File: config.mk
export PLATFORM = ihp-sg13g2
export DESIGN_NAME = pipe_stage_reg
export DESIGN_NICKNAME = d
export VERILOG_FILES = /design/src/rtl/pipe_pkg.sv /design/src/rtl/pipe_stage_reg_sat_counter.sv /design/src/rtl/pipe_stage_reg.sv
export SDC_FILE = /design/constraint.sdc
export NUM_CORES = 1
export LEC_CHECK = 0
export BUFFER_PORTS_ARGS = -buffer_cell sg13g2_buf_2
export CORE_ASPECT_RATIO = 1.2
export CORE_MARGIN = 24
export CORE_UTILIZATION = 45
export DETAILED_ROUTE_END_ITERATION = 12
export GPL_TIMING_DRIVEN = 0
export PLACE_DENSITY = 0.67
export SYNTH_ARGS = -nofsm -noshare
export SYNTH_HDL_FRONTEND = slang
export SYNTH_SLANG_ARGS = --single-unit
File: constraint.sdc
create_clock -name clk -period 1.35 [get_ports clk]
set_input_delay 0.0675 -clock clk [delete_from_list [all_inputs] [get_ports clk]]
set_output_delay 0.0675 -clock clk [all_outputs]
set_load 0.1 [all_outputs]
File: src/rtl/pipe_pkg.sv
// Shared definitions for the elastic pipeline stage registers.
// This file holds the occupancy encoding, the default bubble encodings, and the counter width.
package pipe_pkg;

  typedef enum logic [1:0] {
    EMPTY = 2'd0,
    ONE   = 2'd1,
    FULL  = 2'd2
  } stage_state_t;

  localparam int DEFAULT_CNT_W = 16;

  // RISC-V canonical NOP (addi x0, x0, 0) for instruction-carrying stages.
  localparam logic [31:0] NOP_INSTR = 32'h0000_0013;
  // The all-zero control bundle de-asserts every write enable, so it is harmless.
  localparam logic [31:0] NOP_CTRL  = 32'h0000_0000;

  // Occupancy transition, ignoring flush. The caller applies flush on top of this.
  function automatic stage_state_t stage_next(input stage_state_t state,
                                              input logic         in_fire,
                                              input logic         out_fire);
    stage_state_t next;
    next = state;
    case (state)
      EMPTY: if (in_fire) next = ONE;
      ONE: begin
        if (in_fire && !out_fire)      next = FULL;
        else if (!in_fire && out_fire) next = EMPTY;
      end
      FULL:    if (out_fire) next = ONE;
      default: next = EMPTY;
    endcase
    return next;
  endfunction

endpackage

File: src/rtl/pipe_stage_reg_sat_counter.sv
// Saturating up-counter with synchronous active-low reset.
// It is used for stall_cnt and can be reused by other performance counters.
module sat_counter #(
  parameter int W = 16
) (
  input  logic         clk,
  input  logic         reset,
  input  logic         inc,
  output logic [W-1:0] count
);

  // NOTE: sequential state uses non-blocking assignments so every flop samples pre-edge values.
  always_ff @(posedge clk) begin
    if (!reset) begin
      count <= '0;
    end else if (inc && (count != '1)) begin
      count <= count + 1'b1;
    end
  end

endmodule

File: src/rtl/pipe_stage_reg.sv
// Elastic pipeline stage register: valid/ready handshake with a two-entry skid buffer,
// flush with bubble insertion, and a saturating stall-cycle counter.
module pipe_stage_reg
  import pipe_pkg::*;
#(
  parameter int                DATA_W    = 32,
  parameter logic [DATA_W-1:0] NOP_VALUE = '0,
  parameter int                CNT_W     = DEFAULT_CNT_W
) (
  input  logic              clk,
  input  logic              reset,
  input  logic              in_valid,
  output logic              in_ready,
  input  logic [DATA_W-1:0] in_data,
  output logic              out_valid,
  input  logic              out_ready,
  output logic [DATA_W-1:0] out_data,
  input  logic              flush,
  output logic [CNT_W-1:0]  stall_cnt
);

  stage_state_t      state_q, state_d;
  logic [DATA_W-1:0] main_q,  main_d;
  logic [DATA_W-1:0] skid_q,  skid_d;
  logic              in_fire, out_fire;
  logic              stalled;

  // Handshake outputs decode the state flops only, so no input reaches them combinationally.
  assign out_valid = (state_q != EMPTY);
  assign in_ready  = (state_q != FULL);
  assign out_data  = main_q;

  assign in_fire  = in_valid  & in_ready;
  assign out_fire = out_valid & out_ready;
  assign stalled  = out_valid & ~out_ready;

  // NOTE: the payload registers are reset too. This makes out_data a defined bubble right after reset.
  always_ff @(posedge clk) begin
    if (!reset) begin
      state_q <= EMPTY;
      main_q  <= NOP_VALUE;
      skid_q  <= NOP_VALUE;
    end else begin
      state_q <= state_d;
      main_q  <= main_d;
      skid_q  <= skid_d;
    end
  end

  // NOTE: every comb output gets a default first, so no path leaves a latch behind.
  always_comb begin
    state_d = stage_next(state_q, in_fire, out_fire);
    main_d  = main_q;
    skid_d  = skid_q;

    case (state_q)
      EMPTY: begin
        if (in_fire) main_d = in_data;
      end
      ONE: begin
        if (in_fire && !out_fire) begin
          skid_d = in_data;
        end else if (in_fire && out_fire) begin
          main_d = in_data;
        end else if (out_fire) begin
          main_d = NOP_VALUE;
        end
      end
      FULL: begin
        // The head drains and the skid entry moves up.
        // The vacated skid slot goes back to the bubble value.
        if (out_fire) begin
          main_d = skid_q;
          skid_d = NOP_VALUE;
        end
      end
      default: begin
        main_d = NOP_VALUE;
        skid_d = NOP_VALUE;
      end
    endcase

    // Flush overrides any accept in the same cycle. An out_fire in that cycle still completes downstream.
    if (flush) begin
      state_d = EMPTY;
      main_d  = NOP_VALUE;
      skid_d  = NOP_VALUE;
    end
  end

  sat_counter #(
    .W(CNT_W)
  ) u_stall_cnt (
    .clk  (clk),
    .reset(reset),
    .inc  (stalled),
    .count(stall_cnt)
  );

endmodule
; Yosys cells after proc, flatten, opt, wreduce, memory -nomap -nowiden
; Cells that the tools add are included.
[totals]
register_bits = 82
latch_bits = 0
mem_bits_rw = 0
romBits = 0
in_bits = 37
out_inout_bits = 50
word_cells = 46
memories = 0
[op_classes]
n_addsub = 1
n_mul = 0
n_div = 0
n_lt_le_gt_ge = 0
n_eq_ne = 10
n_shift = 0
muxes = 13
n_bitwise = 6
reduce_logical = 12
[ops]
columns = op, count
row1 = $mux W32, 6
row2 = $pmux W32 S3, 2
row3 = $add A16 B1 Y16 const B, 1
row4 = $ne A16 B16 Y1 const B, 1
row5 = $ne A2 B2 Y1 const B, 5
row6 = $mux W2, 4
row7 = $ne A3 B3 Y1 const B, 2
row8 = $pmux W2 S3, 1
row9 = $reduce_and A3 Y1, 2
row10 = $logic_and A1 B1 Y1, 4
row11 = $reduce_and A4 Y1, 1
row12 = $and A1 B1 Y1, 3
row13 = $not A1 Y1, 3
row14 = $eq A2 B1 Y1 const B, 1
row15 = $eq A2 B2 Y1 const B, 1
row16 = $logic_not A1 Y1, 2
row17 = $logic_not A2 Y1, 1
row18 = $reduce_bool A2 Y1, 1
row19 = $reduce_or A2 Y1, 1

; Depth between registers and ports, before layout
[depth]
depth_word = 7
ltp_mapped = 7

; By module
; Synthesis repeated with hierarchy kept, for this count alone.
[unflattened]
hier_cells = 576
area_unflattened_um2 = 9137.2
[modules_own_cells]
columns = mod, instances, cells_each, area_per_inst_um2, seq_area_each_um2
row1 = pipe_stage_reg, 1, 485, 7631.3, 3233.3
row2 = sat_counter, 1, 91, 1506.0, 783.8

; Worst setup path after synthesis
; OpenSTA, ideal clock, no wires.
[synth_timing]
kind = reg2reg
start = reg u_stall_cnt.count[1]
end = reg u_stall_cnt.count[11]
arrival_ns = 1.462
required_time_ns = 1.232
slack_ns = -0.230
stages_incl_launch_ff = 5
period_less_slack_ns = 1.580
path_cell_list = dfrbpq_1 -> nand4_1 -> nor4_2 -> nand4_1 -> mux2_1
[synth_between]
elab_chain_len = 2
elab_cells_between_ends = 3
cone_classes = add/sub: 1 / eq/ne: 1 / reduce/logical: 1
[synth_rtl]
columns = item, line
row1 = from (decl), pipe_stage_reg_sat_counter.sv:9  ; output logic [W-1:0] count
row2 = from (signal assigned), pipe_stage_reg_sat_counter.sv:17  ; count <= count + 1'b1;
row3 = branches (longest 2 deep; another with $add A16 B1 Y16), n/a
; Several ways; the timed one is not identified.
; A chain may end at the register's enable or synchronous reset.

; Worst setup path after layout
[layout_timing]
start = reg state_q[1]
end = reg main_q[18] (netlist: out_data[18])
[layout_between]
elab_chain_len = 6
elab_cells_between_ends = 18
cone_classes = eq/ne: 7 / mux: 3 / bitwise: 2 / reduce/logical: 6
[layout_rtl]
columns = item, line
row1 = from (decl), pipe_stage_reg.sv:22  ; stage_state_t state_q, state_d;
row2 = from (signal assigned), pipe_stage_reg.sv:44  ; state_q <= state_d;
row3 = $ne A2 B2 Y1 or $reduce_bool A2 Y1 (tied branches), "pipe_stage_reg.sv:30, pipe_stage_reg.sv:29"
row4 = "$and A1 B1 Y1, on equally long branches", "pipe_stage_reg.sv:33, pipe_stage_reg.sv:34"
row5 = $logic_and A1 B1 Y1 or $logic_not A1 Y1 (tied branches), "pipe_stage_reg.sv:63, pipe_stage_reg.sv:61"
row6 = $mux W32 or $logic_and A1 B1 Y1 (tied branches), "pipe_stage_reg.sv:63, pipe_stage_reg.sv:61"
row7 = $mux W32 or $ne A2 B2 Y1 (tied branches), n/a
row8 = $pmux W32 S3 or $reduce_and A4 Y1 (tied branches), n/a
row9 = to (signal assigned), pipe_stage_reg.sv:45  ; main_q <= main_d;
row10 = to (decl), pipe_stage_reg.sv:23  ; logic [DATA_W-1:0] main_q, main_d;
; Several ways; a longest one is shown, not always the timed one. The select of a mux whose other input is x is not followed.

==> summary.md <==
| Metric | Value |
|---|---|
| Syn Inst Count | `413` |
| Max cap viols | `0` |
| Crit path capture type | `flip-flop` |
| Worst Path Buf+Inv | `5` |
| Slowest CP cell | `dfrbpq_1` |
| Die Span Y | `188.3 um` |
| Clk sinks | `82` |
| Count of pins over their slew limit | `0` |
| WL final | `16740 um` |
| TritonRoute pass-1 iters | `4` |
| Worst EP arrival | `1.47 ns` |
| Gpl congestion | `0.4980` |
| Tapcells | `0` |
| Flop-to-flop setup slack | `0.1 ns` |
| First-pass GRT wire length | `25640 um` |
| Startpoint Class | `flip-flop` |
| Failing checks | `max-fanout violations` |
| Die area | `0.03104 mm^2` |
| Final instance area | `0.01014 mm^2` |
| Worst-Skew Late Latency | `0.34 ns` |
| Synth warnings | `1` |
| Clock skew | `0.004934 ns` |
| Final Cycle Share | `92.91%` |
| Area growth syn-to-layout | `37.43%` |
| H-tree Lvls | `4` |
| Cell Area, Placed | `0.008974 mm^2` |
| DRT antenna net count | `0` |
| RSZ-0062 raised after global routing | `false` |
| Cell area after synthesis | `0.007377 mm^2` |
| Deepest clock path buffer count | `2` |
| Final Critical Period | `1.254 ns` |
| Crit path required time | `1.56 ns` |
| Cell depth of the worst setup path | `9` |
| Worst R2R Path Depth | `9` |
| Launch point of the worst path | `state_q[1]` |
| Seq/Total Area, Yosys | `54.46%` |
| Wire length on Metal2 | `9663 um` |
| Pleak | `415.0 nW` |
| Via count | `3683` |
| Largest net degree at the start of global routing | `17` |
| Row cnt | `36` |
| F_max | `797.3 MHz` |
| Yosys top cell by area | `dfrbpq_1` |
| Status | `finished, violations left` |
| IO Port Bufs | `85` |
| Placed insts | `609` |
| Pre-CTS setup slack | `-0.08983 ns` |
| Top cells by count, synth | `dfrbpq_1, and2_1, a21oi_1, mux2_1, o21ai_1` |
| Most numerous cell in the Yosys netlist | `dfrbpq_1` |
| Critical path class | `flip-flop to flip-flop` |
| N_diodes | `0` |
| Worst-path cell chain | `buf_4 -> mux2_1 -> mux2_1 -> buf_1 -> buf_8 -> buf_2 -> buf_4 -> o21ai_1 -> a21oi_1` |
| R2r startpoint | `state_q[1]` |
| TritonCTS clock tree | `done` |
| Die width | `164.9 um` |
| Crit-path max FO | `8` |
| Share of the synthesized area in the top cell type | `54.46%` |
| Hold Crit Class | `input port to flip-flop` |
| Starting Density | `46.48%` |
| WL Metal4 | `369 um` |
| Metal3 wire length | `6685 um` |
| Number of global-route vias before repair | `3816` |
| Routed WL per cell | `24.65 um` |
| Slowest stage delay, CP | `0.18 ns` |
| Worst-path clk slew | `0.04 ns` |
| I/O pins | `87` |
| Least-Margin Pin Slew | `0.2868 ns` |
| Avg Inst Size Synth | `17.86 um^2` |
| Fin. Hold Viols | `0` |
| Final non-filler cell total | `679` |
| Total GRT Usage | `7.279%` |
| Relative slew slack | `88.56%` |
| VDD IR max | `7.549 mV` |
| Max-fanout violation count | `1` |
| Vias/cell | `5.424` |
| CTS root buf | `buf_4` |
| Total global routing overflow | `0` |
| Initial antenna violation count | `0` |
| Final Setup Violations | `0` |
| CP top delay family | `buffers and inverters` |
| R2r endpoint | `out_data[18]` |
| Share of layout cells above drive strength 1 | `20.47%` |
| Nets | `704` |
| CP Capture Point | `out_data[18]` |
| 1st-iter DRT viols | `208` |
| Register bit total from synthesis | `82` |
| DP Wirelength | `12810 um` |
| # DRC | `0` |
| Setup WS post-layout | `0.09572 ns` |
| Main synth FF type | `dfrbpq_1` |
| P per Cell Area | `548.9 mW/mm^2` |
| Number of CTS-inserted buffers | `17` |
| Ranking of synthesized cells by area | `dfrbpq_1, mux2_1, and2_1` |
| Library cells used by synthesis | `25` |
| Core area | `0.01587 mm^2` |
==> metrics by stage <==
stage | utilization, % | hold WS [ns] | setup TNS, ns | power, mW
after floorplan | - | 0.1289 | -0.01151 | 3.757
after global placement | 55.17 | 0.2132 | 0 | 3.894
after detailed placement | 56.54 | 0.2105 | -2.515 | 3.924
after CTS | 63.12 | 0.008088 | -0.3336 | 5.584
after global routing | 63.88 | 0.0008041 | 0 | 5.732
final | 63.88 | 0.02467 | 0 | 5.565
==> per-layer routing <==
metal	track usage, %	share of wire, %	vias up
Metal1	-	-	1961
Metal2	19.24	58	1641
Metal3	10.46	40	79
Metal4	0.2835	2.2	2
Metal5	0	0.13	-
==> final cells by class <==
| type | instances | area [um^2] |
|---|---|---|
| fillers | 837 | 5734 |
| inverters | 11 | 59.88 |
| clock buffers | 17 | 391.9 |
| clock inverters | 14 | 76.20 |
| flip-flops and latches | 82 | 4037 |
| repair buffers | 154 | 1664 |
| multi-input cells | 286 | 3063 |
| tie cells | 82 | 595.1 |
| plain buffers | 33 | 252.2 |
==> cell families after synthesis <==
family | count (synthesis) | synth area share [%]
multiplexers | 40 | 9.839
flip-flops | 82 | 54.46
AND/OR/NAND/NOR | 135 | 17.00
other | 1 | 0.09839
AO/OA/AOI/OAI | 111 | 14.50
buffers and inverters | 44 | 4.108
==> cells in the final DEF, fill, tap and decap left out, types with 11 or more instances in the layout <==
| cell | netlist | layout |
|---|---|---|
| inv_1 | 11 | 25 |
| buf_2 | 2 | 100 |
| tiehi | 1 | 82 |
| o21ai_1 | 38 | 38 |
| buf_1 | 31 | 46 |
| dlygate4sd3_1 | 0 | 34 |
| a22oi_1 | 32 | 32 |
| dfrbpq_2 | 0 | 11 |
| buf_8 | 0 | 18 |
| a21oi_1 | 40 | 39 |
| dfrbpq_1 | 82 | 71 |
| nor2_1 | 14 | 12 |
| and2_1 | 74 | 74 |
| mux2_1 | 40 | 40 |
==> worst min path at each step <==
stage               cells after the start  slack, ns               endpoint  start
floorplan                               1       0.13             state_q[1]  flush
global placement                        2       0.21             state_q[1]  flush
detailed placement                      2       0.21             state_q[1]  flush
CTS                                     3      0.008  u_stall_cnt.count[10]  reset
global route                            3     0.0008  u_stall_cnt.count[10]  reset
finish                                  3       0.02  u_stall_cnt.count[10]  reset
==> sequential cells by signal (all words and copies together) (netlist names) <==
name               count
out_data              32
skid_q                32
u_stall_cnt.count     16
state_q                2
==> report_power, final <==
group | switching, mW | internal (mW)
sequential | 0.0185 | 3.35
combinational | 0.387 | 0.213
clock | 0.671 | 0.925
==> worst min-delay path: stages <==
cell and delay, ns:
buf_2 0.08, and2_1 0.08, mux2_1 0.10
==> repair_timing <==
item / CTS / global route
gates resized for setup: 9 / 22
setup buffers: 0 / 5
hold buffers: 34 / 0
endpoints found under the hold margin: 33 / 0
pin swaps: 0 / 4
setup endpoints to repair: 51 / 61
gates cloned: 0 / 0
Note: power is estimated with default switching activity, not from simulation.
